### config.mk
export PLATFORM = ihp-sg13g2
export DESIGN_NAME = regfile_access_arbiter
export DESIGN_NICKNAME = d
export VERILOG_FILES = /design/src/rtl/regfile_access_arbiter.sv
export SDC_FILE = /design/constraint.sdc
export NUM_CORES = 1
export LEC_CHECK = 0
export BUFFER_PORTS_ARGS = -buffer_cell sg13g2_buf_4
export CORE_UTILIZATION = 45
export DETAILED_ROUTE_END_ITERATION = 16
export PLACE_DENSITY = 0.93
export REMOVE_ABC_BUFFERS = 1
export SLEW_MARGIN = 20
export SYNTH_ARGS = -nofsm -noshare
export SYNTH_HDL_FRONTEND = slang
export SYNTH_SLANG_ARGS = --single-unit
### constraint.sdc
create_clock -name clock -period 1.25 [get_ports clock]
set_input_delay 0.0625 -clock clock [delete_from_list [all_inputs] [get_ports clock]]
set_output_delay 0.0625 -clock clock [all_outputs]
set_load 0.05 [all_outputs]
### src/rtl/regfile_access_arbiter.sv
// Register-file write-port owner: post-reset clear sweep, then core/debug arbitration
// with bounded debug starvation and single-cycle debug reads through Read1.
module regfile_access_arbiter #(
   parameter int unsigned   NREGS        = 32,
   parameter int unsigned   AW           = 5,
   parameter int unsigned   DW           = 32,
   parameter logic [DW-1:0] INIT_VALUE   = '0,
   parameter int unsigned   STARVE_LIMIT = 4
) (
   input  logic          clock,
   input  logic          reset_n,
   input  logic [AW-1:0] core_rs1,
   input  logic          core_wr_valid,
   input  logic [AW-1:0] core_rd,
   input  logic [DW-1:0] core_wdata,
   output logic          core_wr_ready,
   output logic          core_stall,
   input  logic          dbg_req_valid,
   input  logic          dbg_req_write,
   input  logic [AW-1:0] dbg_req_addr,
   input  logic [DW-1:0] dbg_req_wdata,
   output logic          dbg_req_ready,
   output logic          dbg_rsp_valid,
   output logic [DW-1:0] dbg_rsp_rdata,
   output logic [AW-1:0] rf_Read1,
   input  logic [DW-1:0] rf_Data1,
   output logic [AW-1:0] rf_RD,
   output logic [DW-1:0] rf_WriteData,
   output logic          rf_RegWrite,
   output logic          init_done
);

   localparam int unsigned SW = $clog2(STARVE_LIMIT + 1);

   typedef enum logic {
      S_INIT = 1'b0,
      S_RUN  = 1'b1
   } state_e;

   state_e        state_q, state_d;
   logic [AW-1:0] sweep_q, sweep_d;
   logic [SW-1:0] starve_q, starve_d;
   logic          init_done_q, init_done_d;
   logic          rsp_valid_q, rsp_valid_d;
   logic [DW-1:0] rsp_rdata_q;
   logic          dbg_win;
   logic          core_win;
   logic          wr_en;

   // Next-state and combinational grant; RegWrite is gated by reset_n so nothing commits in reset
   always_comb begin
      state_d       = state_q;
      sweep_d       = sweep_q;
      starve_d      = starve_q;
      init_done_d   = init_done_q;
      rsp_valid_d   = 1'b0;
      dbg_win       = 1'b0;
      core_win      = 1'b0;
      wr_en         = 1'b0;
      core_wr_ready = 1'b0;
      core_stall    = 1'b1;
      dbg_req_ready = 1'b0;
      rf_Read1      = core_rs1;
      rf_RD         = sweep_q;
      rf_WriteData  = INIT_VALUE;

      case (state_q)
         S_INIT: begin
            wr_en   = 1'b1;
            sweep_d = sweep_q + AW'(1);
            if (sweep_q == AW'(NREGS - 1)) begin
               state_d     = S_RUN;
               init_done_d = 1'b1;
            end
         end
         S_RUN: begin
            core_stall   = 1'b0;
            rf_RD        = core_rd;
            rf_WriteData = core_wdata;
            dbg_win      = dbg_req_valid && (!core_wr_valid || starve_q == SW'(STARVE_LIMIT));
            core_win     = core_wr_valid && !dbg_win;
            if (dbg_win) begin
               dbg_req_ready = 1'b1;
               core_stall    = 1'b1;
               starve_d      = '0;
               if (dbg_req_write) begin
                  rf_RD        = dbg_req_addr;
                  rf_WriteData = dbg_req_wdata;
                  wr_en        = (dbg_req_addr != '0);
               end else begin
                  rf_Read1    = dbg_req_addr;
                  rsp_valid_d = 1'b1;
               end
            end else if (core_win) begin
               core_wr_ready = 1'b1;
               wr_en         = (core_rd != '0);
               if (dbg_req_valid && starve_q != SW'(STARVE_LIMIT)) begin
                  starve_d = starve_q + SW'(1);
               end
            end
            if (!dbg_req_valid) begin
               starve_d = '0;
            end
         end
         default: state_d = S_INIT;
      endcase

      rf_RegWrite = wr_en && reset_n;
   end

   always_ff @(posedge clock or negedge reset_n) begin
      if (!reset_n) begin
         state_q     <= S_INIT;
         sweep_q     <= AW'(1);
         starve_q    <= '0;
         init_done_q <= 1'b0;
         rsp_valid_q <= 1'b0;
         rsp_rdata_q <= '0;
      end else begin
         state_q     <= state_d;
         sweep_q     <= sweep_d;
         starve_q    <= starve_d;
         init_done_q <= init_done_d;
         rsp_valid_q <= rsp_valid_d;
         if (rsp_valid_d) begin
            rsp_rdata_q <= rf_Data1;
         end
      end
   end

   assign init_done     = init_done_q;
   assign dbg_rsp_valid = rsp_valid_q;
   assign dbg_rsp_rdata = rsp_rdata_q;

endmodule

# After elaboration in Yosys (flattened, before gate mapping)
# Cells that the tools add are included.
# totals
register_bits	43
out_inout_bits	80
# op_classes
bitwise	1
n_mux	28
reduce_logical	11
eq_ne	5
add_sub_neg	2
# op_table
operator	n
32-bit 2-to-1 mux	3
5-bit 2-to-1 mux	6
1-bit 2-to-1 mux	14
3-bit 2-to-1 mux	4
5-bit nonzero test	2
3-bit by 1-bit != test with 1-bit output, second input constant	2
5-bit by 1-bit adder with 5-bit output, second input constant	1
5-bit equality test, second input constant	1
1-bit logical AND	4
3-bit by 1-bit adder with 3-bit output, second input constant	1
3-bit equality test, second input constant	1
3-bit != test, second input constant	1
3-bit AND reduction	1
1-bit logical NOT	2
1-bit case mux with 2 select lines	1
2-bit AND reduction	1
1-bit logical OR	1
1-bit inverter	1

# Logic depth before layout (Yosys ltp)
# depth
ltp_word	9
ltp_mapped	6

# Worst setup path before layout
# Ideal clock, no wire load.
# synth_path
kind	reg-to-output
startpoint	register starve_q[1]
endpoint	output port core_wr_ready
n_path_buf	1
stages_incl_launch_ff	6
t_required_ps	1188
setup_slack_ps	-66
t_arrival_ps	1254
cell_sequence	dfrbpq_1 > nor2b_1 > a22oi_1 > buf_1 > nand2_1 > nor2_1
# synth_between
elab_chain_cells	8
# synth_rtl
item	line	rtl
start, declared	42	logic [SW-1:0] starve_q, starve_d;
start signal, assigned	122	starve_q <= starve_d;
3-bit equality test *	80	dbg_win = dbg_req_valid && (!core_wr_valid || starve_q == SW'(STARVE_LIMIT));
1-bit logical OR *	80	
1-bit logical AND *	80	
1-bit logical NOT	81	core_win = core_wr_valid && !dbg_win;
1-bit logical AND	81	
1-bit 2-to-1 mux	94	end else if (core_win) begin
1-bit 2-to-1 mux *	82	if (dbg_win) begin
1-bit 2-to-1 mux *	67	case (state_q)
end, declared	16	output logic core_wr_ready,
# Mark *: on every way between the ends. The rest lies on a longest branch, timed or not.

# Worst setup path after layout
# layout_path
startpoint	register starve_q[1]
endpoint	output port rf_Read1[4]
# layout_between
elab_chain_cells	5
# layout_rtl
item	line	rtl
3-bit equality test	80	
1-bit logical OR	80	
1-bit logical AND	80	
5-bit 2-to-1 mux	82	
5-bit 2-to-1 mux	67	
end, declared	25	output logic [AW-1:0] rf_Read1,
# Every way passes these cells.

==> impl_metrics.toml <==
[run_status]
outcome = "finished, violations left"
violations = "setup timing"

[clocking]
cts_max_path_buffers = 2
h-tree-depth = 3
cts_buffers = 9
insertion_delay_ps = 240
root_buffer = "buf_4"
tritoncts = "built"
clock_sinks = 43
clkTransAtPathRegs_ps = 50

[floorplan]
fp.dieH_um = 138.4
dieArea_mm2 = 0.01917
start_util_pct = 47.70
rows = 26
design.core.area_mm2 = 0.01010
nWellTaps = 0
die_w_um = 138.4
ios = 196

[hold_path]
hold_start = "rf_Data1[1]"
min_path_type = "input port to flip-flop"
worstHoldPathCells = 2
hold_end = "dbg_rsp_rdata[1]"

[yosys]
synth_seq_cells = 43
synth_cells = 266
netlist_area_mm2 = 0.004815
synth_ff_type = "dfrbpq_1"
syn-mean-instance-area_um2 = 18.10
yosysUniqueCellTypes = 27
yosys_warnings = 1
netlist.top_cell.by_area = "dfrbpq_1"
synth_area_leaders = "dfrbpq_1, mux2_1, and2_1, o21ai_1, a21oi_1"
ys_seq_area_share_pct = 43.75
yosysMostFrequentCell = "mux2_1"
synth_top_area_share_pct = 43.75
synth_common_cells = "mux2_1, and2_1, dfrbpq_1, buf_1, o21ai_1"

[routing]
wirelength_um = 20490
post_drt_wl_per_cell_um = 38.88
wl_metal3_um = 6168
drt-metal2-wl_um = 12170
vias = 3433
dr.pass1.iters = 4
drt-vias-per-instance = 6.514
drtIter0Drc = 398
route.metal4.wl_um = 2134
drcViolationCount = 0
antenna_left = 0

[global_routing]
grt_first_pass_wirelength_um = 25380
grtUsageTotal_pct = 12.42
gr-total-overflow = 0
grt_max_degree = 9
grt_antenna_before_repair = 0
grt_pass1_vias = 3112

[worst_setup_path]
r2r-start = "starve_q[1]"
setup.worst_path.end_class = "output port"
crit_fanout = 5
r2r_end = "dbg_rsp_rdata[18]"
setup.worst_path.class = "flip-flop to output port"
reg2regPathDepth = 9
cp.arrival_ps = 1350
cp.required_ps = 1190
critPathLaunchType = "flip-flop"
r2r_slack_ps = -70

[pwr]
pwr_density_cell_mw_per_mm2 = 488.6
power_w = 0.004332
p_leak_nw = 201.3
vdd_drop_max_v = 0.005593

[cells_and_area]
final_nets = 640
drive_above_1_share_pct = 44.40
antenna_cells = 0
final_cells = 527
syn_to_final_growth_pct = 84.14
final_area_mm2 = 0.008867

[sta]
holdWs_ps = 16.61
relSlewSlack_pct = 86.69
finalSetupViolations = 59
fin_crit_sh_pct = 112.7
min_period_ps = 1409
tightest_slew_ps = 333.8
rsz0062_at_grt = "true"
hold_viol = 0
fin_worst_skew_ps = 12.06
drv_slew = 0
drv_fanout = 0
setup_slack_ps = -159.3
max_freq_mhz = 709.6

[placed_design]
placedCellCount = 484
port_buffers = 195
place_area_mm2 = 0.007858
post-dp-hpwl_um = 13750
globalplace.congestion = 0.5181

[flow_run]
maxCapViolCount = 0
-- how the worst max path moves through the flow --
stage / endpoint / depth (start not counted) / startpoint / slack (ps)
5_1_grt: rf_RD[4] / 8 / starve_q[1] / -230
6_report: rf_Read1[4] / 7 / starve_q[1] / -160
3_5_place_dp: rf_WriteData[8] / 6 / starve_q[2] / -3
4_1_cts: rf_Read1[1] / 7 / starve_q[1] / -90
3_3_place_gp: dbg_rsp_rdata[31] / 6 / starve_q[1] / 80
2_1_floorplan: rf_Read1[0] / 2 / state_q / -1860
-- metal layers --
layer	up-vias	track usage, %	share of wire [%]
Metal1	1471	-	-
Metal2	1689	38.19	59
Metal3	271	13.32	30
Metal4	2	1.673	10
Metal5	-	0	0.073
-- logic make-up after synthesis --
| logic type | after synthesis | share of synthesized area [%] |
|---|---|---|
| compound gates | 27 | 5.534 |
| xor+xnor | 6 | 1.809 |
| mux | 69 | 26.00 |
| buf+inv | 26 | 4.559 |
| simple gates | 95 | 18.35 |
| flops | 43 | 43.75 |
-- stage by stage --
stage               setup TNS (ps)  setup slack, ps  utilization, %
floorplan                   -80370            -1859               -
global placement                 0            78.42           77.84
detailed placement          -3.440           -3.440           77.84
CTS                          -1753           -87.33           84.04
global route                 -7430           -226.8           87.83
finish                       -4076           -159.3           87.83
-- state kept, by name, summed over array words and instances, names as in the netlist --
signal	cells
dbg_rsp_valid	1
state_q	1
starve_q	3
dbg_rsp_rdata	32
init_done	1
sweep_q	5
-- cell type report --
| type | count | area (µm²) |
|---|---|---|
| clock buffers | 9 | 130.6 |
| clock inverters | 5 | 27.22 |
| fillers | 273 | 1228 |
| inverters | 9 | 48.99 |
| multi-input cells | 197 | 2493 |
| flip-flops and latches | 43 | 2114 |
| repair buffers | 264 | 4053 |
-- critical path, stage by stage, from the launching register on --
cell	delay [ps]
dfrbpq_2	200
nand2b_1	90
o21ai_1	150
nand4_1	190
buf_8	140
buf_16	80
mux2_1	160
buf_8	100
-- layout by cell type (no fill, tap or decap), drive strengths merged --
cell type    instances
nand4                2
nor4                 3
dfrbpq              43
mux2                69
and2                64
o21ai               10
xor2                 1
dlygate4sd3         11
a21o                 3
nor2b                2
xnor2                5
nand2                5
a22oi                6
and3                 5
nand3b               1
a21oi                8
nor3                 1
nand3                2
nor2                 5
inv                 14
nand2b               3
or2                  1
or4                  1
buf                262
-- report_power, final --
| part | total [W] | switching, W | internal (W) |
|---|---|---|---|
| combinational | 0.00156 | 0.000806 | 0.000757 |
| clock | 0.000613 | 0.000336 | 0.000277 |
| sequential | 0.00216 | 0.0000856 | 0.00207 |
| total | 0.00433 | 0.00123 | 0.00310 |
-- timing repair --
| item | in CTS | in global routing |
|---|---|---|
| hold buffers | 0 | 11 |
| setup buffers | 13 | 6 |
| resized for setup | 41 | 17 |
| hold endpoints to repair | 0 | 11 |
| endpoints found under the setup margin | 53 | 60 |
| pin swaps | 9 | 4 |
Power figures use the tool's default switching activity.
